--- config.mk ---
export PLATFORM = asap7
export DESIGN_NAME = dsp_post_adder_acc
export DESIGN_NICKNAME = d
export VERILOG_FILES = /design/src/rtl/dsp_pkg.sv /design/src/rtl/dsp_stage_reg.sv /design/src/rtl/dsp_post_adder_acc.sv
export SDC_FILE = /design/constraint.sdc
export NUM_CORES = 1
export LEC_CHECK = 0
export BUFFER_PORTS_ARGS = -buffer_cell BUFx2_ASAP7_75t_R
export CAP_MARGIN = 0
export CELL_PAD_IN_SITES_DETAIL_PLACEMENT = 0
export CELL_PAD_IN_SITES_GLOBAL_PLACEMENT = 1
export CORE_ASPECT_RATIO = 1.2
export CORE_MARGIN = 0.75
export CORE_UTILIZATION = 45
export CORNER = TC
export CTS_CLUSTER_SIZE = 8
export DETAILED_ROUTE_END_ITERATION = 10
export GPL_TIMING_DRIVEN = 0
export PLACE_DENSITY = 0.83
export SETUP_SLACK_MARGIN = 10.0
export SKIP_CTS_REPAIR_TIMING = 1
export SLEW_MARGIN = 15
export SYNTH_ARGS = -nofsm -noshare
export SYNTH_HDL_FRONTEND = slang
export SYNTH_SLANG_ARGS = --single-unit
--- constraint.sdc ---
# times in ps, capacitances in fF
create_clock -name clk -period 1067 [get_ports clk]
set_input_delay 160.05 -clock clk [delete_from_list [all_inputs] [get_ports clk]]
set_output_delay 160.05 -clock clk [all_outputs]
set_load 0.5 [all_outputs]
--- src/rtl/dsp_pkg.sv ---
// rtl/dsp_pkg.sv - shared constants and operand-select codes for the DSP post-adder slice
//
// Purpose : width constants and the X/Z operand-select encodings carried in
//           opmode[1:0] and opmode[3:2].
// Ports   : none (package).
package dsp_pkg;

  localparam int P_W = 48;
  localparam int M_W = 36;

  typedef enum logic [1:0] {
    X_ZERO = 2'd0,
    X_M    = 2'd1,
    X_P    = 2'd2,
    X_DAB  = 2'd3
  } x_sel_e;

  typedef enum logic [1:0] {
    Z_ZERO = 2'd0,
    Z_PCIN = 2'd1,
    Z_P    = 2'd2,
    Z_C    = 2'd3
  } z_sel_e;

endpackage

--- src/rtl/dsp_stage_reg.sv ---
// rtl/dsp_stage_reg.sv - pipeline stage register with async reset, enable and bypass
//
// Purpose : one optional pipeline stage. REG=1 presents the register output,
//           REG=0 passes d straight through and the enable has no effect.
// Ports   : clk  - clock, rising edge
//           rst  - asynchronous active-high reset, clears the register
//           ce   - load enable
//           d    - stage input  [W-1:0]
//           q    - stage output [W-1:0]
module dsp_stage_reg #(
  parameter int W   = 1,
  parameter int REG = 1
) (
  input  logic         clk,
  input  logic         rst,
  input  logic         ce,
  input  logic [W-1:0] d,
  output logic [W-1:0] q
);

  logic [W-1:0] q_reg;

  always_ff @(posedge clk or posedge rst) begin
    if (rst) begin
      q_reg <= '0;
    end else if (ce) begin
      q_reg <= d;
    end
  end

  assign q = (REG != 0) ? q_reg : d;

endmodule

--- src/rtl/dsp_post_adder_acc.sv ---
// rtl/dsp_post_adder_acc.sv - DSP48A1-style post-adder / accumulator stage
//
// Purpose : selects X and Z operands under opmode, adds or subtracts them with a
//           selectable carry-in and holds the result in the P accumulator.
// Optional: define PATTERN_DETECT_EN to add PATTERN/MASK parameters and the
//           registered patterndetect / patternbdetect outputs.
// Ports   : clk, rst          - clock (rising edge), async active-high reset
//           ceopmode          - OPMODE register enable
//           cecarryin         - carry-in register enable
//           cep               - P / carryout register enable
//           opmode[7:0]       - [1:0] X sel, [3:2] Z sel, [5] carry, [7] subtract
//           m_in[35:0]        - multiplier product
//           dab_in[47:0]      - {D[11:0], A[17:0], B[17:0]}
//           c_in[47:0]        - C operand
//           pcin[47:0]        - cascade input from previous slice
//           carryin           - external carry-in
//           patterndetect     - (optional) masked match of result against PATTERN
//           patternbdetect    - (optional) masked match against ~PATTERN
//           p, pcout[47:0]    - result and its cascade copy
//           carryout(f)       - adder carry / borrow and its copy
module dsp_post_adder_acc
  import dsp_pkg::*;
#(
`ifdef PATTERN_DETECT_EN
  parameter logic [47:0] PATTERN = 48'h0,
  parameter logic [47:0] MASK    = 48'h0,
`endif
  parameter int OPMODEREG   = 1,
  parameter int CARRYINREG  = 1,
  parameter int PREG        = 1,
  parameter int CARRYOUTREG = 1,
  parameter     CARRYINSEL  = "OPMODE5"
) (
  input  logic           clk,
  input  logic           rst,
  input  logic           ceopmode,
  input  logic           cecarryin,
  input  logic           cep,
  input  logic [7:0]     opmode,
  input  logic [M_W-1:0] m_in,
  input  logic [P_W-1:0] dab_in,
  input  logic [P_W-1:0] c_in,
  input  logic [P_W-1:0] pcin,
  input  logic           carryin,
`ifdef PATTERN_DETECT_EN
  output logic           patterndetect,
  output logic           patternbdetect,
`endif
  output logic [P_W-1:0] p,
  output logic [P_W-1:0] pcout,
  output logic           carryout,
  output logic           carryoutf
);

  logic [7:0]     opmode_q;
  logic           cin_src;
  logic           cin_q;
  logic [P_W-1:0] p_fb;
  logic [P_W-1:0] x_mux;
  logic [P_W-1:0] z_mux;
  logic [P_W:0]   addend;
  logic [P_W:0]   r;
  logic           co_q;

  // Carry source is taken from the raw opmode bit, so that both opmode_q and
  // cin_q reach the adder on the same edge when the stages are registered.
  generate
    if (CARRYINSEL == "OPMODE5") begin : g_cin_opmode5
      assign cin_src = opmode[5];
    end else if (CARRYINSEL == "CARRYIN") begin : g_cin_port
      assign cin_src = carryin;
    end else begin : g_cin_bad
      $error("dsp_post_adder_acc: CARRYINSEL must be \"OPMODE5\" or \"CARRYIN\"");
      assign cin_src = 1'b0;
    end
  endgenerate

  dsp_stage_reg #(.W(8), .REG(OPMODEREG)) u_opmode_reg (
    .clk (clk),
    .rst (rst),
    .ce  (ceopmode),
    .d   (opmode),
    .q   (opmode_q)
  );

  dsp_stage_reg #(.W(1), .REG(CARRYINREG)) u_cyi_reg (
    .clk (clk),
    .rst (rst),
    .ce  (cecarryin),
    .d   (cin_src),
    .q   (cin_q)
  );

  always_comb begin
    x_mux = '0;
    case (x_sel_e'(opmode_q[1:0]))
      X_ZERO: x_mux = '0;
      X_M:    x_mux = {{(P_W-M_W){1'b0}}, m_in};
      X_P:    x_mux = p_fb;
      X_DAB:  x_mux = dab_in;
      default: x_mux = '0;
    endcase
  end

  always_comb begin
    z_mux = '0;
    case (z_sel_e'(opmode_q[3:2]))
      Z_ZERO: z_mux = '0;
      Z_PCIN: z_mux = pcin;
      Z_P:    z_mux = p_fb;
      Z_C:    z_mux = c_in;
      default: z_mux = '0;
    endcase
  end

  // 49-bit arithmetic: bit 48 is the carry on add and the borrow on subtract.
  always_comb begin
    addend = {1'b0, x_mux} + {{P_W{1'b0}}, cin_q};
    if (opmode_q[7]) begin
      r = {1'b0, z_mux} - addend;
    end else begin
      r = {1'b0, z_mux} + addend;
    end
  end

  // The accumulator register always exists: feedback must come from a flop
  // even when the p output itself is bypassed, which rules out a comb loop.
  dsp_stage_reg #(.W(P_W), .REG(1)) u_p_reg (
    .clk (clk),
    .rst (rst),
    .ce  (cep),
    .d   (r[P_W-1:0]),
    .q   (p_fb)
  );

  dsp_stage_reg #(.W(1), .REG(((PREG != 0) && (CARRYOUTREG != 0)) ? 1 : 0)) u_carryout_reg (
    .clk (clk),
    .rst (rst),
    .ce  (cep),
    .d   (r[P_W]),
    .q   (co_q)
  );

  assign p         = (PREG != 0) ? p_fb : r[P_W-1:0];
  assign pcout     = p;
  assign carryout  = co_q;
  assign carryoutf = co_q;

`ifdef PATTERN_DETECT_EN
  logic [1:0] pat_q;
  logic       pd_comb;
  logic       pbd_comb;

  assign pd_comb  = (((r[P_W-1:0] ^ PATTERN) & ~MASK) == '0);
  assign pbd_comb = (((r[P_W-1:0] ^ ~PATTERN) & ~MASK) == '0);

  always_ff @(posedge clk or posedge rst) begin
    if (rst) begin
      pat_q <= '0;
    end else if (cep) begin
      pat_q <= {pd_comb, pbd_comb};
    end
  end

  assign patterndetect  = pat_q[1];
  assign patternbdetect = pat_q[0];
`endif

  // Bits with no function in this slice (and the carry source not selected).
  logic unused_ok;
  assign unused_ok = &{1'b0, carryin, opmode[6], opmode[5], opmode[4],
                       opmode_q[6], opmode_q[5], opmode_q[4]};

endmodule

==> impl_summary.txt, run 1 <==
----------------------------------------------------
[Layout]
  Share of the core filled with cells ... 51.3%
  Footprint of the flip-flops and latches ... 20.8 µm²
  Number of diodes added for antenna fixing ... 0
  Largest register FFs ... 48
  Fraction of layout instances using a drive strength above 1 ... 49.9%
  Nets ... 2,471
  Layout Area Growth over Synthesis ... 13.4%
  Multi-input gate area in the final layout ... 190 µm²
  Filler Cells Inserted ... 2,890

[Routing]
  Final antenna-violating net count ... 0
  DRT Pass-1 Iters ... 4
  Vias post-DR ... 20,900
  DR DRC count ... 0
  Post-detailed-route via-to-cell ratio ... 8.50
  Post-detailed-route wirelength per cell ... 3.10 µm
  WL final ... 7.63 mm
  DRT iter0 DRCs ... 409

[Yosys]
  Post-synthesis sequential element count ... 55
  Syn Area/Cell ... 0.118 µm²
  Share of flip-flops with an asynchronous set or reset ... 100%
  Netlist cell types ... 53
  Share of the synthesized area in compound gates (AO/OA/AOI/OAI) ... 36.2%
  Post-synthesis sequential area ratio ... 9.15%
  Area of the mapped netlist ... 228 µm²
  Fraction of synthesized cell area in xor and xnor cells ... 11.7%
  Area share of fa/ha/maj cells after synthesis ... 1.87%
  Main combinational cell family by area after synthesis ... compound AO/OA/AOI/OAI gates
  Cell count after synthesis ... 1,925
  Most used flip-flop cell after synthesis ... DFFASRHQNx1
  Synth warn ... 1
  Simple-gate portion of the synthesized area ... 33.4%

[STA]
  Final-layout worst hold slack ... 69.1 ps
  Total of endpoints with negative setup slack in the final report ... 0
  Total negative slack for setup checks ... 0 ps
  Smallest setup slack after layout ... 204 ps
  Achievable clock frequency ... 1.16 GHz
  Worst setup skew after layout ... 4.14 ps
  Max Transition Viols Final ... 0
  Worst rel slew slack ... 66.4%
  Final cycle utilization of the critical path ... 80.9%
  Worst-margin pin slew ... 108 ps
  Final Critical Period ... 863 ps
  Final number of hold-violating endpoints ... 0
  Setup repair after global routing missed its margin ... false

[Clocking]
  Total number of clock tree sinks ... 55
  Clock transition at path regs ... 28 ps
  Later-pin clock latency in the skew report ... 56 ps
  Number of H-tree branching levels ... 2
  Cell at the root of the clock tree ... BUFx8
  Max clock buf depth ... 2
  Inserted Clock Buffers ... 5
  Clock tree from TritonCTS ... built

[Flow run]
  Max-cap viol count ... 0

[Placement]
  Placer Congestion ... 0.663
  Pre-CTS setup slack ... 162 ps
  Number of input and output port buffers inserted ... 288
  Post-DP HPWL ... 6.61 mm

[Power]
  Fraction of power spent switching nets ... 48.0%
  Combinational share of power ... 81.1%
  Switching power ... 0.508 mW
  Total power density per cell area ... 4090 nW/µm²
  Peak VDD IR ... 0.00134 V
  Share of total power in sequential cells ... 14.9%
  Clock power frac ... 4.0%
  Int Power ... 0.549 mW
  Leakage power figure ... 190 nW

[Global routing]
  Total grt overflow ... 0
  Number of global-route vias before repair ... 19,000
  Overall fraction of global-route tracks in use ... 15.4%
  Largest net degree at the start of global routing ... 24
  First-pass GRT wire length ... 10.8 mm

[Die]
  Die X-Extent ... 22.0 µm
  Initial cell density of the core ... 45.2%
  Area of the die ... 576 µm²
  Top-level port count ... 292
  Core Rows ... 91
  Die height ... 26.2 µm
  Core Area ... 504 µm²

[Hold path]
  Worst hold path type ... reg2reg
  Worst hold path depth ... 2
  Destination of the worst hold path ... u_carryout_reg.q
  Start point of the worst min-delay path ... u_carryout_reg.q

[Critical path]
  Startpoint types ... flop
  Setup slack on the worst flop-to-flop path ... 204 ps
  Type of destination of the critical path ... flop
  Kind of critical path ... reg2reg
  Critical Path AT ... 917 ps
  Data required time of the worst path ... 1121 ps
  Crit Reg-Reg Endpoint ... u_p_reg.q[39]
  Depth of the most critical reg-to-reg path ... 22
  Launch point of the worst reg-to-reg path ... u_opmode_reg.q[1]
  Maximum fanout encountered on the critical timing path ... 10

[Status]
  Status ... complete, no violations

----------------------------------------------------
-- power groups by stage --
stage / Combinational, mW / Sequential, mW / Clock (mW)
after global routing: 0.885 / 0.160 / 0.0449
after floorplan: 0.685 / 0.134 / 0
after CTS: 0.851 / 0.159 / 0.0429
final: 0.857 / 0.157 / 0.0428
after global placement: 0.842 / 0.161 / 0
after detailed placement: 0.848 / 0.161 / 0
-- cell usage in the layout (no fill, tap or decap), types with 49 or more instances in the layout --
cell type and n:
AND2x2 170, TIEHIx1 55, NAND2x1 165, XNOR2x2 107, AND4x1 49, INVx1 89
AOI21x1 83, OR4x1 73, AO21x1 121, AND3x1 72, OA21x2 104, NOR2x1 61
OR3x1 76, DFFASRHQNx1 55, BUFx2 416
-- cells by family (layout without fill, tap and decap cells) --
group                      count (synthesis)  count (layout)
and+or+nand+nor                          801             801
adders and majority gates                 32              32
other                                      1              55
buffers and inverters                    249             547
xor gates and xnor gates                 165             165
AOI/OAI and AO/OA                        622             622
DFF                                       55              55
-- worst max-delay path by stage --
stage | endpoint | depth (start not counted) | slack, ps | startpoint
finish | u_p_reg.q[39] | 22 | 204 | u_opmode_reg.q[1]
global route | u_p_reg.q[42] | 22 | 181 | u_opmode_reg.q[1]
CTS | u_p_reg.q[42] | 22 | 214 | u_opmode_reg.q[1]
detailed placement | u_p_reg.q[42] | 21 | 162 | m_in[1]
global placement | u_p_reg.q[42] | 21 | 166 | m_in[1]
floorplan | u_p_reg.q[42] | 20 | 247 | m_in[1]
-- through the flow --
stage          instance area [µm²]  std cells  total power [mW]
6_report                       258       2459              1.06
4_1_cts                        258       2459              1.05
3_3_place_gp                   257       2449              1.00
2_1_floorplan                  230       1979             0.819
5_1_grt                        258       2459              1.09
3_5_place_dp                   257       2451              1.01
-- synthesized netlist by cell type, types with 31 or more instances --
master	number	area, µm²
AND2x2	170	14.9
OR3x1	76	6.65
OA22x2	47	6.85
BUFx2	128	9.33
AO211x2	34	7.93
AOI21x1	83	9.68
NOR2x1	61	5.34
AND4x1	49	5.00
OAI21x1	32	3.73
AO21x1	121	10.6
AND3x1	72	6.30
OR2x2	42	3.67
XOR2x2	40	6.42
INVx1	90	3.94
DFFASRHQNx1	55	20.8
XNOR2x2	107	17.2
OR4x1	73	7.45
NAND2x1	165	14.4
OA21x2	104	10.6
OA211x2	40	4.67
OR5x1	36	4.20
MAJx2	31	4.07
-- worst max-delay path: stages (launching register included) --
cell and delay, ps:
DFFASRHQNx1 69, BUFx12f 29, INVx5 11, BUFx12f 20
NAND2x1 17, BUFx2 40, OAI22x1 33, AND4x1 35
BUFx2 37, AND5x1 51, AO21x1 38, AND5x1 67
AND3x1 45, BUFx3 36, OA211x2 38, AND4x1 56
AND4x1 44, AOI221x1 22, OAI21x1 20, AO221x1 48
AO21x1 28, XNOR2x2 39, OA21x2 24
-- final cells by class --
| type | count | share of cell area (%) |
|---|---|---|
| Tap cell | 182 | 2.05 |
| Tie cell | 55 | 0.931 |
| Inverter | 92 | 1.59 |
| Buffer | 157 | 5.07 |
| Sequential cell | 55 | 8.07 |
| Multi-Input combinational cell | 1620 | 73.4 |
| Clock buffer | 5 | 0.338 |
| Clock inverter | 3 | 0.186 |
| Timing Repair Buffer | 290 | 8.35 |
-- layer usage --
metal	wire length, µm	global-route usage [%]	vias to the layer above
M4	657	2.73	260
M1	-	-	7706
M2	2340	28.8	11500
M3	4260	37.5	1439
M5	355	4.46	6
M7	2	0	-
M6	4	0	4
No activity file was read; power rests on OpenSTA's default activity.
==> run 2: changes to the inputs <==
==> constraint.sdc (replaced) <==
# times in ps, capacitances in fF
create_clock -name clk -period 816 [get_ports clk]
set_input_delay 122.4 -clock clk [delete_from_list [all_inputs] [get_ports clk]]
set_output_delay 122.4 -clock clk [all_outputs]
set_load 0.5 [all_outputs]
==> impl_summary.txt, run 2 (same netlist as run 1, synthesis figures left out) <==
----------------------------------------------------
[Die]
  Core Area ... 504 µm²
  Core Rows ... 91
  Area of the die ... 576 µm²
  Initial cell density of the core ... 45.2%
  Top-level port count ... 292
  Die X-Extent ... 22.0 µm
  Die height ... 26.2 µm

[STA]
  Final cycle utilization of the critical path ... 99.4%
  Max Transition Viols Final ... 0
  Total of endpoints with negative setup slack in the final report ... 0
  Worst-margin pin slew ... 106 ps
  Final Critical Period ... 811 ps
  Achievable clock frequency ... 1.23 GHz
  Final number of hold-violating endpoints ... 0
  Worst setup skew after layout ... 4.39 ps
  Smallest setup slack after layout ... 5.15 ps
  Worst rel slew slack ... 67.0%
  Setup repair after global routing missed its margin ... true

[Layout]
  Commonest cells after routing, fill and taps aside ... BUFx2 (406), AND2x2 (165), NAND2x1 (161)
  Largest register FFs ... 48
  Share of the core filled with cells ... 53.6%
  Nets ... 2,575
  Footprint of the flip-flops and latches ... 20.8 µm²
  Number of diodes added for antenna fixing ... 0
  Most common cell after layout, fill and taps aside ... BUFx2
  Multi-input gate area in the final layout ... 191 µm²
  Filler Cells Inserted ... 2,853
  Post-route design area ... 270 µm²
  Layout Area Growth over Synthesis ... 18.6%
  Filler-free cell count of the finished design ... 2,563
  Fraction of layout instances using a drive strength above 1 ... 53.5%

[Placement]
  Cells after DPL ... 2,451
  Number of input and output port buffers inserted ... 288
  Placer Congestion ... 0.663
  Instance area after placement ... 257 µm²
  Pre-CTS setup slack ... -51.3 ps
  Post-DP HPWL ... 6.61 mm

[Power]
  Leakage power figure ... 211 nW
  Int Power ... 0.755 mW
  Share of total power in sequential cells ... 14.4%
  Peak VDD IR ... 0.00190 V
  Clock power frac ... 3.9%
  Total power density per cell area ... 5300 nW/µm²
  Switching power ... 0.677 mW
  Fraction of power spent switching nets ... 47.3%
  Combinational share of power ... 81.7%

[Routing]
  DR DRC count ... 0
  DRT Pass-1 Iters ... 4
  Final antenna-violating net count ... 0
  Vias post-DR ... 21,400
  WL final ... 7.79 mm
  DRT iter0 DRCs ... 391
  Post-detailed-route wirelength per cell ... 3.04 µm
  Post-detailed-route via-to-cell ratio ... 8.36

[Clocking]
  Total number of clock tree sinks ... 55
  Cell at the root of the clock tree ... BUFx8
  Later-pin clock latency in the skew report ... 56 ps
  Clock tree from TritonCTS ... built
  Clock transition at path regs ... 26 ps
  Inserted Clock Buffers ... 5
  Max clock buf depth ... 2
  Number of H-tree branching levels ... 2

[Critical path]
  Critical Path AT ... 853 ps
  Kind of critical path ... reg2reg
  Setup slack on the worst flop-to-flop path ... 5 ps
  First element of the critical path ... u_opmode_reg.q[1]
  Type of destination of the critical path ... flop
  Data required time of the worst path ... 858 ps
  Startpoint types ... flop
  Maximum fanout encountered on the critical timing path ... 9
  Launch point of the worst reg-to-reg path ... u_opmode_reg.q[1]
  Crit Reg-Reg Endpoint ... u_carryout_reg.q
  Capture point of the critical path ... u_carryout_reg.q
  Depth of the most critical reg-to-reg path ... 20

[Hold path]
  Worst hold path type ... reg2reg

[Global routing]
  First-pass GRT wire length ... 10.8 mm
  Overall fraction of global-route tracks in use ... 15.4%
  Number of global-route vias before repair ... 19,000
  Total grt overflow ... 0
  Largest net degree at the start of global routing ... 24

[Status]
  Status ... complete, no violations

[Flow run]
  Max-cap viol count ... 0

----------------------------------------------------
## run 2: cell types whose count changed in the layout (fill, tap and decap cells not counted), moves of 6 or more
cell    delta
BUFx3    +100
BUFx2     -10
AND4x1     -7
AND4x2     +7
AO21x1     -6
AO21x2     +6
## run 2: critical path, stage by stage (launching register included)
cell         delay, ps
DFFASRHQNx1         67
BUFx12              34
BUFx4               30
AND2x2              23
AOI211x1            12
OR4x2               57
OR5x1               59
OR5x1               58
XOR2x2              36
OR4x2               50
OR4x1               44
BUFx4f              27
OA31x2              29
XNOR2x2             36
XNOR2x2             41
OR4x1               44
OA221x2             37
OA211x2             38
OA21x2              27
XNOR2x1             14
OA21x2              23
## run 2: power by group through the flow
| stage | Combinational, mW | Sequential [mW] | Clock, mW |
|---|---|---|---|
| final | 1.17 | 0.206 | 0.0559 |
| after global routing | 1.21 | 0.209 | 0.0588 |
| after CTS | 1.11 | 0.208 | 0.0562 |
| after detailed placement | 1.11 | 0.211 | 0 |
| after global placement | 1.10 | 0.211 | 0 |
| after floorplan | 0.896 | 0.175 | 0 |
## run 2: metal layers
metal	vias to the layer above	routed length, µm	GRT usage [%]
M7	-	3	0
M6	2	1	0
M5	4	367	4.46
M4	254	688	2.73
M3	1484	4360	37.5
M2	11800	2370	28.8
M1	7916	-	-
## run 2: how the worst min path moves through the flow
stage / end / cells after the start / slack (ps) / from
after detailed placement: u_carryout_reg.q / 2 / 72 / u_carryout_reg.q
after global placement: u_carryout_reg.q / 2 / 71 / u_carryout_reg.q
after floorplan: u_p_reg.q[46] / 1 / 65 / u_p_reg.q[46]
final: u_carryout_reg.q / 2 / 69 / u_carryout_reg.q
after CTS: u_carryout_reg.q / 2 / 71 / u_carryout_reg.q
after global routing: u_carryout_reg.q / 2 / 73 / u_carryout_reg.q
## run 2: cell type report
| cell class | instances | area share (%) |
|---|---|---|
| tap | 182 | 1.96 |
| multi-input combinational | 1620 | 70.8 |
| inverter | 92 | 1.54 |
| timing repair buffer | 394 | 11.4 |
| clock buffer | 5 | 0.324 |
| sequential | 55 | 7.71 |
| buffer | 157 | 5.22 |
| clock inverter | 3 | 0.178 |
| tie | 55 | 0.890 |
## run 2: stage by stage
stage               hold WS [ps]  power (mW)  TNS [ps]
floorplan                   64.8        1.07         0
global placement            71.3        1.31      -537
detailed placement          71.7        1.32      -625
CTS                         71.0        1.38      -313
global route                72.9        1.47     -18.3
finish                      69.3        1.43         0
==> run 3: changes to the inputs <==
--- a/config.mk
+++ b/config.mk
@@ -10,7 +10,7 @@
 export CELL_PAD_IN_SITES_DETAIL_PLACEMENT = 0
 export CELL_PAD_IN_SITES_GLOBAL_PLACEMENT = 1
 export CORE_ASPECT_RATIO = 1.2
-export CORE_MARGIN = 0.75
+export CORE_MARGIN = 1
 export CORE_UTILIZATION = 45
 export CORNER = TC
 export CTS_CLUSTER_SIZE = 8
==> constraint.sdc (replaced) <==
# times in ps, capacitances in fF
create_clock -name clk -period 816 [get_ports clk]
set_input_delay 122.4 -clock clk [delete_from_list [all_inputs] [get_ports clk]]
set_output_delay 122.4 -clock clk [all_outputs]
set_load 5 [all_outputs]
==> impl_summary.txt, run 3 (same netlist as run 1, synthesis figures left out) <==
----------------------------------------------------
[Critical path]
  Maximum fanout encountered on the critical timing path ... 8
  Cell family with the largest share of critical-path delay ... simple AND/OR/NAND/NOR gates
  Type of destination of the critical path ... flop
  Kind of critical path ... reg2reg
  Ordered list of cells on the worst path ... BUFx12 > INVx8 > BUFx12f > BUFx12f > AOI211x1 > OR4x1 > BUFx6f > OR4x1 > OR4x2 > OR3x2 > AO22x2 > BUFx3 > OR4x1 > OA31x2 > XNOR2x1 > OA211x2 > OR3x1 > AO32x1 > AO222x2 > AO21x1 > XNOR2x1 > OA21x2
  Data required time of the worst path ... 855 ps
  Critical Path AT ... 848 ps
  Master of the slowest instance on the critical path ... DFFASRHQNx1
  Delay of the slowest cell on the worst path ... 66 ps
  Setup slack on the worst flop-to-flop path ... 6 ps
  Most common cell type on the critical path ... OR4x1
  Startpoint types ... flop
  WP buf/inv ... 6

[Status]
  Status ... complete, no violations

[Routing]
  Detailed-routing wirelength on M2 ... 2.34 mm
  WL final ... 7.88 mm
  Routed wire length on M4 ... 746 µm
  Final antenna-violating net count ... 0
  DR DRC count ... 0
  Post-detailed-route wirelength per cell ... 3.07 µm
  DRT iter0 DRCs ... 368
  Post-detailed-route via-to-cell ratio ... 8.38
  DRT Pass-1 Iters ... 4
  Vias post-DR ... 21,500
  Routed wire length on M3 ... 4.35 mm

[Placement]
  Number of input and output port buffers inserted ... 288
  Placer Congestion ... 0.682
  Post-DP HPWL ... 6.73 mm

[Hold path]
  Worst hold path type ... reg2reg

[Clocking]
  Later-pin clock latency in the skew report ... 56 ps
  Clock tree from TritonCTS ... built
  Max clock buf depth ... 2
  Cell at the root of the clock tree ... BUFx8
  Clock transition at path regs ... 21 ps
  Inserted Clock Buffers ... 5
  Number of H-tree branching levels ... 2
  Total number of clock tree sinks ... 55

[Die]
  Initial cell density of the core ... 45.3%
  Core Area ... 503 µm²
  Die height ... 26.7 µm
  Core Rows ... 91
  Area of the die ... 601 µm²
  Die X-Extent ... 22.5 µm
  Top-level port count ... 292

[STA]
  Setup repair after global routing missed its margin ... true
  Final number of hold-violating endpoints ... 0
  Worst setup skew after layout ... 3.98 ps
  Max Transition Viols Final ... 0
  Worst rel slew slack ... 69.1%
  Total negative slack for setup checks ... 0 ps
  Worst-margin pin slew ... 98.9 ps
  Final Critical Period ... 810 ps
  Final cycle utilization of the critical path ... 99.2%
  Achievable clock frequency ... 1.24 GHz
  Final-layout worst hold slack ... 69.5 ps
  Total of endpoints with negative setup slack in the final report ... 0

[Global routing]
  Largest net degree at the start of global routing ... 24
  Overall fraction of global-route tracks in use ... 15.0%
  Number of global-route vias before repair ... 19,000
  First-pass GRT wire length ... 11.0 mm
  Total grt overflow ... 0

[Flow run]
  Max-cap viol count ... 0

[Layout]
  Fraction of layout instances using a drive strength above 1 ... 53.6%
  Number of diodes added for antenna fixing ... 0
  Filler Cells Inserted ... 2,892
  Most common cell after layout, fill and taps aside ... BUFx2
  Nets ... 2,580
  Largest register FFs ... 48
  Commonest cells after routing, fill and taps aside ... BUFx2 (408), AND2x2 (164), NAND2x1 (161)
  Layout Area Growth over Synthesis ... 18.9%

[Power]
  Total power density per cell area ... 5780 nW/µm²
  Peak VDD IR ... 0.00223 V
  Leakage power figure ... 212 nW

----------------------------------------------------
==> run 3: cell types whose count changed in the layout (fill, tap and decap cells not counted), moves of 2 or more <==
cell    previous run  this run
BUFx6f            12        16
BUFx2            406       408
BUFx4              5         3
BUFx4f             3         5
OR4x1             68        70
OR4x2              6         4
==> run 3: layout make-up <==
type | count | area (µm²) | area share [%]
plain buffers | 155 | 14.0 | 5.17
clock buffers | 6 | 0.948 | 0.350
clock inverters | 2 | 0.204 | 0.0754
inverters | 92 | 4.16 | 1.53
multi-input cells | 1620 | 191 | 70.6
flip-flops and latches | 55 | 20.8 | 7.70
well taps | 182 | 5.31 | 1.96
tie cells | 55 | 2.41 | 0.888
repair buffers | 401 | 31.7 | 11.7
==> run 3: worst paths after layout <==
check | start | endpoint | cells past startpoint
hold reg to reg | u_carryout_reg.q | u_carryout_reg.q | 2
setup reg to reg | u_opmode_reg.q[1] | u_p_reg.q[47] | 22
min in group asynchronous | rst | u_carryout_reg.q | 2
setup / recovery | u_opmode_reg.q[1] | u_p_reg.q[47] | 22
max in group asynchronous | rst | u_p_reg.q[8] | 4
hold / removal | u_carryout_reg.q | u_carryout_reg.q | 2
==> run 3: report_power, final <==
| group | internal, mW | switching, mW |
|---|---|---|
| sequential | 0.133 | 0.0715 |
| combinational | 0.605 | 0.699 |
| clock | 0.0238 | 0.0314 |
==> run 3: stage by stage <==
stage	setup slack (ps)	total power, mW	cells	instance area (µm²)	utilization (%)
2_1_floorplan	33.5	1.20	1979	230	-
3_3_place_gp	-55.2	1.44	2449	257	51.0
3_5_place_dp	-59.5	1.45	2451	257	51.1
4_1_cts	-42.3	1.51	2459	258	51.4
5_1_grt	0.615	1.61	2568	271	53.9
6_report	6.39	1.56	2568	271	53.9
==> run 3: routing by layer <==
metal	track usage [%]	up-vias	share of wire (%)
M7	0.131	-	0.089
M6	0	2	0
M5	5.45	2	5.5
M4	3.03	259	9.5
M3	35.4	1566	55
M2	27.9	11700	30
M1	-	7930	-
==> run 3: worst min-delay path, delay by kind of cell (launching register included) <==
| kind | cells | cell delay [ps] |
|---|---|---|
| AOI/OAI and AO/OA | 1 | 17 |
| and+or+nand+nor | 1 | 10 |
| DFF | 1 | 59 |
